`src/rtl/count_pkg.sv`:
```
// Shared width and value type for the loadable up/down counter.
package count_pkg;

  localparam int unsigned CNT_W = 4;

  typedef logic [CNT_W-1:0] cnt_t;

endpackage : count_pkg

```
`src/rtl/counter_next.sv`:
```
// Combinational next-count: load takes din, otherwise step up or down modulo 2**WIDTH.
module counter_next #(
  parameter int unsigned WIDTH = 4
) (
  input  logic [WIDTH-1:0] count_i,
  input  logic             load_i,
  input  logic             up_down_i,
  input  logic [WIDTH-1:0] din_i,
  output logic [WIDTH-1:0] next_o
);

  localparam logic [WIDTH-1:0] One = WIDTH'(1);

  // Wrap-around falls out of the fixed-width add/subtract; no carry is kept.
  always_comb begin
    next_o = count_i;
    if (load_i) begin
      next_o = din_i;
    end else if (up_down_i) begin
      next_o = count_i + One;
    end else begin
      next_o = count_i - One;
    end
  end

endmodule : counter_next

```
`src/rtl/updown_load_counter.sv`:
```
// Loadable up/down counter; rst_n is active-high and synchronous despite its name.
module updown_load_counter
  import count_pkg::*;
#(
  parameter int unsigned WIDTH = CNT_W
) (
  input  logic             clk,
  input  logic             rst_n,
  input  logic             load,
  input  logic             up_down,
  input  logic [WIDTH-1:0] din,
  output logic [WIDTH-1:0] count
);

  logic [WIDTH-1:0] count_q;
  logic [WIDTH-1:0] count_d;

  counter_next #(
    .WIDTH(WIDTH)
  ) u_counter_next (
    .count_i  (count_q),
    .load_i   (load),
    .up_down_i(up_down),
    .din_i    (din),
    .next_o   (count_d)
  );

  // Reset overrides the next-state path, so unknown inputs during reset never reach count_q.
  always_ff @(posedge clk) begin
    if (rst_n) begin
      count_q <= '0;
    end else begin
      count_q <= count_d;
    end
  end

  assign count = count_q;

endmodule : updown_load_counter

```
`config.mk`:
```
export PLATFORM = ihp-sg13g2
export DESIGN_NAME = updown_load_counter
export DESIGN_NICKNAME = d
export VERILOG_FILES = /design/src/rtl/count_pkg.sv /design/src/rtl/counter_next.sv /design/src/rtl/updown_load_counter.sv
export SDC_FILE = /design/constraint.sdc
export NUM_CORES = 1
export LEC_CHECK = 0
export BUFFER_PORTS_ARGS = -buffer_cell sg13g2_buf_2
export CAP_MARGIN = 20
export CELL_PAD_IN_SITES_DETAIL_PLACEMENT = 1
export CELL_PAD_IN_SITES_GLOBAL_PLACEMENT = 2
export CORE_AREA = 25 25 88 91
export CTS_CLUSTER_SIZE = 8
export DETAILED_ROUTE_END_ITERATION = 10
export DIE_AREA = 0 0 113 116
export PLACE_DENSITY_LB_ADDON = 0.1
export SYNTH_ARGS = -nofsm -noshare
export SYNTH_HDL_FRONTEND = slang
export SYNTH_SLANG_ARGS = --single-unit
```
`constraint.sdc`:
```
create_clock -name clk -period 0.9 [get_ports clk]
set_clock_uncertainty 0.05 [all_clocks]
set_input_delay 0.09 -clock clk [delete_from_list [all_inputs] [get_ports clk]]
set_output_delay 0.09 -clock clk [all_outputs]
set_load 0.005 [all_outputs]
```
# Word level (Yosys, flattened, before mapping)
# Cells that the tools add are included.
[word_totals] ff_bits=4 latch_bits=0 ramBits=0 romBits=0 input_bits=8 out_inout_bits=4 word_cells=5 n_memories=0
[op_classes] n_addsub=2 n_mul=0 div=0 n_lt_le_gt_ge=0 eq_ne=0 shifts=0 muxes=2 n_bitwise=0 n_reduce_logical=0
[op_table] op="4-bit 2-to-1 mux" n=2
[op_table] op="4-bit by 1-bit adder with 4-bit output (second input constant)" n=1
[op_table] op="4-bit by 1-bit subtractor with 4-bit output (second input constant)" n=1

# Longest topological paths before layout
# Gate-level depths: netlist (run 1).
[depth] depth_word=3 mapped_depth=4 depth_no_buf=3

# Cells and area by module
# A second synthesis (run 1) with hierarchy kept.
[unflattened] hier_cells=29 hier_area_um2=484.4
[by_module_without_submodules] mod="counter_next" instances=1 cells_each=20 area_per_inst_um2=244.9 seq_area_each_um2=0.0
[by_module_without_submodules] mod="updown_load_counter" instances=1 cells_each=9 area_per_inst_um2=239.5 seq_area_each_um2=196.0

# Least setup slack after synthesis (run 1)
# No wires, ideal clock.
[synth_path] path_kind="register to register" from="register count_q[0] (netlist: count[0])" to="register count_q[1] (netlist: count[1])" setup_time_ns=0.122 arrival_time_ns=0.578 t_required_ns=0.728 slack_ns=0.150 path_stages_with_launch=4 path_buffers=0 period_less_slack_ns=0.750 path_cell_list="dfrbpq_1 > xnor2_1 > mux2_1 > a21oi_1"
[synth_via] elab_chain_cells=3 elab_cells_between_ends=4 cone_classes="add/sub: 2; mux: 2"
[synth_rtl] item="start, declared" line="updown_load_counter.sv:15" text="logic [WIDTH-1:0] count_q;"
[synth_rtl] item="start signal, assigned" line="updown_load_counter.sv:33" text="count_q <= count_d;"
[synth_rtl] item="4-bit by 1-bit subtractor with 4-bit output or 4-bit by 1-bit adder with 4-bit output (tied branches)" line="counter_next.sv:22, counter_next.sv:20"
[synth_rtl] item="4-bit 2-to-1 mux *" line="counter_next.sv:19" text="end else if (up_down_i) begin"
[synth_rtl] item="4-bit 2-to-1 mux *" line="counter_next.sv:17" text="if (load_i) begin"
# Mark *: on every way between the ends. The rest lies on a longest branch, timed or not.
# A chain may end at the register's enable or synchronous reset.

# Final worst setup path (run 1)
# Ends and elaborated chain as after synthesis.

==> summary by stage, run 1 <==
Outcome
The flow ran to the end, and the final reports show no timing, DRC or antenna violations.

Setup path
The internal reg-to-reg setup slack is just under 90 ps. The worst register-to-register path begins at count[0]. STA puts the critical path data arrival time at 770 ps. The kind of end point of the critical path is a register. At the worst endpoint, the required time is around 860 ps. Measured in cells, the most critical reg-to-reg path has a length of 3. The end of the worst register-to-register path is count[1]. Of all nets on the critical path, the largest fanout is 7. The category of the most critical setup path is reg2reg. STA classifies the critical path startpoint as a register.

GRT
The via count of the first global-routing pass is between 200 and 300. The first global-routing pass estimated approximately 1.9 mm of wire. Entering global routing, the biggest net connects 9 pins.

The initial antenna violation count is 0. For this run, the total global-route usage over all layers was measured as 0.0150. The final global-route overflow total is 0.

Yosys
After synthesis, the most frequently instantiated cells are 4 x sg13g2_dfrbpq_1, 3 x sg13g2_nand2b_1, 3 x sg13g2_nor3_1. The total of warnings raised by yosys is 1. The distinct cell type count of the synthesized netlist is 18. Among all cell types in the netlist, the one instantiated most often is sg13g2_dfrbpq_1. Of the total synthesized cell area, the portion taken by XOR and XNOR cells is 0.0288. The top flip-flop cell by instance count after synthesis is sg13g2_dfrbpq_1.

The top cell type by total area after synthesis is sg13g2_dfrbpq_1. The largest family of logic cells by synthesized area is simple AND/OR/NAND/NOR gates. The register bit total from synthesis is 4. Synthesis produced 31 cells. The multiplexer fraction of the synthesized cell area is 0.0360. Averaged over all synthesized cells, the footprint is roughly 16 um2.

The compound-gate portion of the synthesized area is 0.0719. Of the total synthesized cell area, the portion taken by AND, OR, NAND and NOR gates is 0.414. Yosys attributes the largest share of cell area to sg13g2_dfrbpq_1 39%, sg13g2_or4_1 5.8%, sg13g2_nand2b_1 5.4%, sg13g2_nor3_1 5.4%, sg13g2_nand3b_1 5.0%. The fraction of post-synthesis cell area in the top cell type by area is 0.388. The cell area that synthesis handed to floorplanning was 504 um2.

Of the synthesized area, sequential elements account for 0.388.

Worst hold path
The worst hold path depth is 2. The worst hold path belongs to the class in2reg. The source of the worst hold timing path is rst_n. The destination of the worst hold path is count[1].

Clock network
The insertion delay of the later-clocked pin in the worst-skew pair is 140 ps. The CTS tree is done. CTS saw 4 sinks.

The count of buffers added by post-CTS timing repair for setup is 0. The root buffer cell is sg13g2_buf_2. The buffer levels on the longest clock path is 2.

Hold repair after CTS inserted 0 buffers. After clock tree synthesis, the clock-pin slew on the worst setup and hold paths is around 30 ps. In this run, post-CTS repair resized a total of 0 instances. In this run the number of H-tree levels came out at 1. In this run, CTS created clock tree buffers numbering 3.

STA
The peak clock frequency supported by timing is around 1200 MHz. The part of the cycle the worst path needs is 0.903. The worst pin sits at a relative slew slack of 0.937. The number of endpoints with negative hold slack in the final report is 0. The final count of pins violating max slew is 0. The total of endpoints with negative setup slack in the final report is 0. On the final layout, the worst hold slack is between 80 and 90 ps. The final critical-path setup slack is around 90 ps. The measured slew at the worst slew-check pin is about 160 ps. The number of max-fanout violations in the final report was 0. The post-route setup TNS is 0 ps. Setup repair after global routing left no endpoint under its margin. The final critical path time including I/O delays and setup is between 800 and 900 ps.

Final layout
In the final design database the tool counted 60 nets. The number of filler cells placed in the layout is 323. 0 antenna diodes ended up in the layout.

From synthesis to final layout, the design area changed by 29.1%. The layout cell share with drive strength beyond 1 is 0.320. The number of flip-flops under the largest register name is 4.

Drt
The number of DRC violations after detailed routing is 0. After detailed routing, the total wire length is roughly 1.3 mm. The detailed router placed approximately 260 vias in this run.

The first-pass detailed-route iteration total is 2. The first routing iteration left 4 violations. Using the TritonRoute via totals, the vias-per-cell ratio works out to around 5.2. The antenna violation net count after detailed routing is 0. The wire length per cell after detailed routing is 25.9 um.

Floorplan
The boundary pin count is 12. In this run the vertical extent of the chip is 116 um. For this configuration, the core starts out at a cell density of 0.126.

The floorplan has 17 rows. The floorplan die width is 113 um. The area of the core is 4010 um2.

The area enclosed by the die boundary is 13,100 um2. The flow inserted 0 tap cells.

Place
The congestion estimate from routability-driven global placement came to roughly 0.47. The post-DP HPWL is ~1.1 mm. The number of port buffers is 11. The pre-CTS setup slack is between 90 and 100 ps.

Power
The worst-case vdd ir drop is about 0.0012 V. Summed over all cells, the static leakage comes to between 0.2 and 0.25 uW. Dividing total power by cell area gives a power density of 686 nW/um2.

Job
Max-cap violations in this run came to 0.
through the flow:
stage / instances / instance area, um2 / power, uW / utilization
floorplan: 34 / 526 / 308 / -
global placement: 47 / 624 / 340 / 0.156
detailed placement: 47 / 624 / 342 / 0.156
CTS: 50 / 651 / 454 / 0.162
global route: 50 / 651 / 473 / 0.162
finish: 50 / 651 / 447 / 0.162
worst max-delay path by stage:
stage                         from  endpoint
after global routing      count[0]  count[1]
after floorplan           count[0]  count[1]
after CTS                 count[0]  count[1]
after global placement    count[1]  count[2]
after detailed placement  count[0]  count[1]
final                     count[0]  count[1]
worst max-delay path, cell delays in order, from the launching register on:
cell and delay [ps]:
sg13g2_dfrbpq_1 260, sg13g2_xnor2_1 130, sg13g2_mux2_1 180, sg13g2_a21oi_1 70
cell usage in the layout (no fill, tap or decap), drive strengths merged:
cell type / netlist / routed
nand2: 1 / 1
nand2b: 3 / 3
and4: 1 / 1
tiehi: 1 / 4
mux2: 1 / 1
or4: 2 / 2
or2: 1 / 1
buf: 1 / 17
a21oi: 2 / 2
nor4: 1 / 1
nor2: 2 / 2
dfrbpq: 4 / 4
and3: 1 / 1
nor3: 3 / 3
xnor2: 1 / 1
nand3: 2 / 2
nand3b: 2 / 2
o21ai: 2 / 2
metal layers:
layer	vias to the layer above	GRT usage	share of wire	wire length [um]
Metal5	-	0	0	0
Metal4	0	0	0	0
Metal3	0	0.0269	0.44	575
Metal2	111	0.0334	0.56	718
Metal1	150	-	-	-
report_power, final:
part	total [uW]	switching, uW	internal (uW)
logic	66.4	28.7	37.8
registers	271	13.1	258
clock network	109	43.8	64.9
logic make-up after synthesis:
family                    count (synthesis)
AOI/OAI and AO/OA                         4
xor gates and xnor gates                  1
buffers and inverters                     1
DFF                                       4
muxes                                     1
other                                     1
and+or+nand+nor                          19
area by class of cell:
class,instances,area (um2),share of cell area
flip-flops and latches,4,196,0.301
tie cells,4,29.0,0.0446
repair buffers,14,122,0.187
clock buffers,3,27.2,0.0418
multi-input cells,25,278,0.426
Note: power is estimated with default switching activity, not from simulation.
==> run 2, diff against run 1 <==
Clock period 0.9 ns to 0.95 ns, I/O delays scaled along.
==> summary by stage, run 2 (same netlist as run 1, synthesis figures left out) <==
Drt
Wires add up to about 1.3 mm. The number of DRC violations after detailed routing is 0. The antenna violation net count after detailed routing is 0.

The first-pass detailed-route iteration total is 2. After detailed routing, the average wire length per cell comes to around 26 um. The routed layout has 258 vias. The number of DRC markers after the initial detailed-route iteration is 7. After detailed routing, the number of vias per cell comes to roughly 5.3.

Setup path
The data arrival time of the critical path is roughly 770 ps. The category of the most critical setup path is reg2reg. The launching element type of the critical path is a register. The worst setup path is captured at a register. The largest fanout on the critical path is 7.

The required arrival time at the worst endpoint is about 900 ps.

Floorplan
12 I/O pins were placed. The die boundary height is approximately 120 um. The die covers 13,100 um2. Across the placement rows, the number of tap cells is 0. The effective utilization at floorplan is 0.126. The core region is 4010 um2. From left edge to right edge, the die measures approximately 110 um. The floorplan has 17 rows.

STA
The final critical path time including I/O delays and setup is just over 800 ps. On the final layout, the worst hold slack is approximately 86 ps. Based on the critical path, the design can be clocked at up to 1240 MHz.

After routing, the total negative slack on setup checks comes to 0 ps. The final count of pins violating max slew is 0. The number of endpoints with negative hold slack in the final report is 0. Setup repair after global routing left no endpoint under its margin. The final critical-path setup slack is 143 ps. The total of endpoints with negative setup slack in the final report is 0. The part of the cycle the worst path needs is 0.850. Measured against its own limit, the worst slew margin works out to 0.937. The number of max-fanout violations in the final report is 0. At the pin with the least slew margin, the transition time is approximately 160 ps.

Final layout
The library cells used most frequently in the layout, excluding fill and tap cells, are 15 x sg13g2_buf_2, 4 x sg13g2_dfrbpq_1, 4 x sg13g2_tiehi. The register with the most flip-flops in the layout has 4 of them. The area growth from synthesis to layout is 28.1%. At the end of the flow, the number of nets in the layout was between 50 and 60. The layout cell share with drive strength beyond 1 is 0.347. The most common cell after layout, fill and taps aside is sg13g2_buf_2.

Once layout is complete, the utilization of the core stands at 0.161. The number of diodes added for antenna fixing is 0.

GRT
The global-route wire length before repair is 1.97 mm. Global routing finished with a remaining overflow of 0. The global-route usage over all layers is 0.0153. The initial antenna violation count came to 0. The maximum number of pins on one net before global-route repair is 9.

The via count of the first global-routing pass came to 297.

Place
The pre-CTS setup slack is around 150 ps. The wire-length estimate of the detail-placed layout is about 1.1 mm. Buffers placed on the I/O ports in this run total 11. The routability congestion estimate from global placement is between 0.4 and 0.5.

Clock network
The total clock buffers created by CTS is 3. The hold buffer count at cts is 0. The number of gates resized after CTS was 0. The tree is rooted in a sg13g2_buf_2. Clock-pin slew was measured on the worst setup and hold paths at about 30 ps. The insertion delay of the later-clocked pin in the worst-skew pair is approximately 140 ps.

The maximum level of the CTS H-tree is 1. The count of buffers added by post-CTS timing repair for setup is 0. The buffer levels on the longest clock path is 2. The sink count of the clock tree is 4. The CTS tree is done.

Power
The leakage power is between 0.2 and 0.25 uW. VDD sags by at most a little over 0.002 V. The power density of the placed cells is 659 nW/um2.

Outcome
The flow ran to the end, and the final reports show no timing, DRC or antenna violations.

Worst hold path
In this run the worst hold path is classified as in2reg.

Job
Max-cap violations in this run came to 0.
run 2: metal layers:
| metal | share of wire | vias to the layer above | wire length, um | GRT usage |
|---|---|---|---|---|
| Metal5 | 0 | - | 0 | 0 |
| Metal3 | 0.46 | 0 | 596 | 0.0249 |
| Metal1 | - | 148 | - | - |
| Metal4 | 0 | 0 | 0 | 0 |
| Metal2 | 0.54 | 110 | 691 | 0.0373 |
run 2: power breakdown:
group          switching (uW)  internal (uW)
sequential               12.3            244
combinational            27.2           35.6
clock                    44.2           61.6
total                    83.7            342
run 2: worst max-delay path: stages, from the launching register on:
cell	delay, ps
sg13g2_dfrbpq_1	250
sg13g2_xnor2_1	130
sg13g2_mux2_1	180
sg13g2_a21oi_1	70
run 2: final timing paths:
kind,from,endpoint,slack [ps],cells past startpoint
setup / recovery,count[0],count[1],140,3
hold / removal,din[1],count[1],90,3
setup reg to reg,count[0],count[1],140,3
hold reg to reg,count[3],count[3],350,3
run 2: final cells by class:
type / instances / area, um2
Multi-Input combinational cell: 25 / 278
Tie cell: 4 / 29.0
Clock buffer: 3 / 27.2
Timing Repair Buffer: 13 / 116
Fill cell: 321 / 3360
Sequential cell: 4 / 196
run 2: stage by stage:
step,power (uW),instances,area (um2)
final,426,49,646
after global routing,451,49,646
after CTS,434,49,646
after detailed placement,323,46,619
after global placement,321,46,619
after floorplan,292,34,526
==> run 3, diff against run 2 <==
Clock period 0.95 ns to 0.8 ns, I/O delays scaled along.
==> summary by stage, run 3 (same netlist as run 1, synthesis figures left out) <==
Floorplan
The die covers between 10,000 and 15,000 um2. The floorplan step set the die width to between 100 and 150 um. The effective utilization at floorplan is 0.126. The boundary pin count is 12. From bottom edge to top edge, the die measures 116 um. The number of rows created at floorplan is 17.

The number of tapcells is 0. After floorplanning, the core was sized to cover approximately 4000 um2.

Drt
Detailed routing inserted a total of 285 vias. The post-detailed-routing wire length is between 1 and 1.5 mm. Dividing the detail-routed wire length by the instance count gives 26.7 um. The number of DRC violations after detailed routing is 0.

The detailed router finished its first iteration with 9 violations. The routed length on Metal4 is 0 um. After detailed routing, the number of vias per cell comes to about 5.4. The Metal3 wire length is roughly 600 um.

The length of routed wiring on Metal2 is 794 um. The antenna violation net count after detailed routing is 0. The first TritonRoute pass finished after 3 iterations.

GRT
The initial antenna violation count came to 0. The first global-routing pass estimated between 2 and 2.5 mm of wire. The total overflow left after global routing is 0. The via count of the first global-routing pass was 310. The maximum number of pins on one net before global-route repair is 9. Across every metal layer, demand over resource in global routing totals 0.0162.

Setup path
The largest fanout on the critical path is 7. The slowest stage of the critical path belongs to the cell sg13g2_dfrbpq_2. On the worst path, the slowest cell contributes a delay of ~220 ps. The startpoint of the most critical register-to-register path is count[1]. The cell type group with the largest total delay on the critical path is simple AND/OR/NAND/NOR gates. The critical path is of the reg2reg type. The data arrival time of the critical path is about 750 ps. In this run the worst setup path begins at count[1]. The required arrival time at the worst endpoint is between 700 and 800 ps.

The sum of buffers and inverters on the critical path is 0. The kind of end point of the critical path is a register. Walking the worst path, the cells encountered are nor4_2 > or4_1 > nand3_1. STA classifies the critical path startpoint as a register.

Place
The routability congestion estimate from global placement is approximately 0.47. At the placement stage, the worst setup path has a slack of -23.9 ps. During placement, the flow inserted port buffers numbering 11. Once detailed placement completed, the half-perimeter wirelength came to approximately 1.2 mm. The cell area after placement is around 630 um2.

Clock network
The total clock buffers created by CTS is 3. No sink is reached through more buffers than the 2 on the longest clock path. For this design, the CTS-stage hold fixing added 0 buffers.

Clock tree synthesis found a total of 4 sinks. The CTS tree is done. The maximum level of the CTS H-tree is 1. After clock tree synthesis, the clock-pin slew on the worst setup and hold paths is 30 ps. The root buffer cell is sg13g2_buf_2.

At the later pin of the worst-skew pair, clock insertion delay measures 140 ps.

Job
The number of max-cap violations is 0.

STA
The final critical-path setup slack is 12.9 ps. Setup repair after global routing could not meet its margin everywhere. The part of the cycle the worst path needs is 0.984.

At the pin with the least slew margin, the transition time is approximately 150 ps. Adding up every negative setup slack in the final design gives 0 ps. The number of max-fanout violations in the final report is 0. The number of endpoints with negative hold slack in the final report was 0. Hold timing on the final database bottoms out at a slack of 71.2 ps. The total of endpoints with negative setup slack in the final report is 0.

The final critical path time including I/O delays and setup is approximately 790 ps. In this run the tightest slew margin relative to its limit is 0.941. The final count of pins violating max slew is 0.

For this run, the top clock speed supported by timing is between 1000 and 1500 MHz.

Final layout
The number of nets at the end of the flow is between 60 and 70. The number of diodes added for antenna fixing is 0. The area growth from synthesis to layout is 34.5%. The top cell types in the final layout, fill and taps aside, are 14 x sg13g2_buf_2, 6 x sg13g2_buf_1, 4 x sg13g2_tiehi. The number of flip-flops under the largest register name is 4.

Of the cells placed in the final design, the portion with a size suffix greater than 1 is 0.358. Leaving out fill and tap cells, the most frequent cell in the layout is sg13g2_buf_2. The finished cells cover 679 um2.

Power
The power density of the placed cells is roughly 760 nW/um2. The worst-case vdd ir drop is ~0.0022 V. The leakage power is ~0.20 uW.

Worst hold path
The startpoint identified for the worst hold timing path is rst_n. In this run the worst hold path is classified as in2reg.

Outcome
The run finished with clean final reports.
[run 3: cell count changes in the layout (fill, tap and decap cells not counted), sizes merged]
cell,delta
buf,+4
[run 3: routing by layer]
| metal | vias up | global-route usage | part of all wire |
|---|---|---|---|
| Metal1 | 156 | - | - |
| Metal2 | 129 | 0.0415 | 0.56 |
| Metal3 | 0 | 0.0249 | 0.44 |
| Metal4 | 0 | 0 | 0 |
| Metal5 | - | 0 | 0 |
[run 3: path summary, 6_finish.rpt]
kind	endpoint	cells past startpoint	slack, ps
worst max-delay path	count[3]	3	10
worst min-delay path	count[1]	2	70
worst max register to register	count[3]	3	10
worst min register to register	count[3]	3	370
[run 3: power breakdown]
group	internal, uW	switching (uW)
registers	294	14.0
clock network	73.2	52.3
logic	46.3	36.1
[run 3: cell type report]
class / instances / area [um2]
clock buffer: 3 / 27.2
sequential: 4 / 201
multi-input combinational: 25 / 278
tie: 4 / 29.0
fill: 316 / 3330
timing repair buffer: 17 / 143
[run 3: repair_timing]
action,in CTS,in global routing
pin swaps,0,3
setup buffers,0,2
endpoints found under the setup margin,2,2
gates resized for setup,2,1
[run 3: per-stage QoR]
step / cells / util / power (uW)
floorplan: 34 / - / 347
CTS: 51 / 0.165 / 523
detailed placement: 48 / 0.157 / 388
finish: 53 / 0.169 / 516
global placement: 48 / 0.157 / 384
global route: 53 / 0.169 / 552
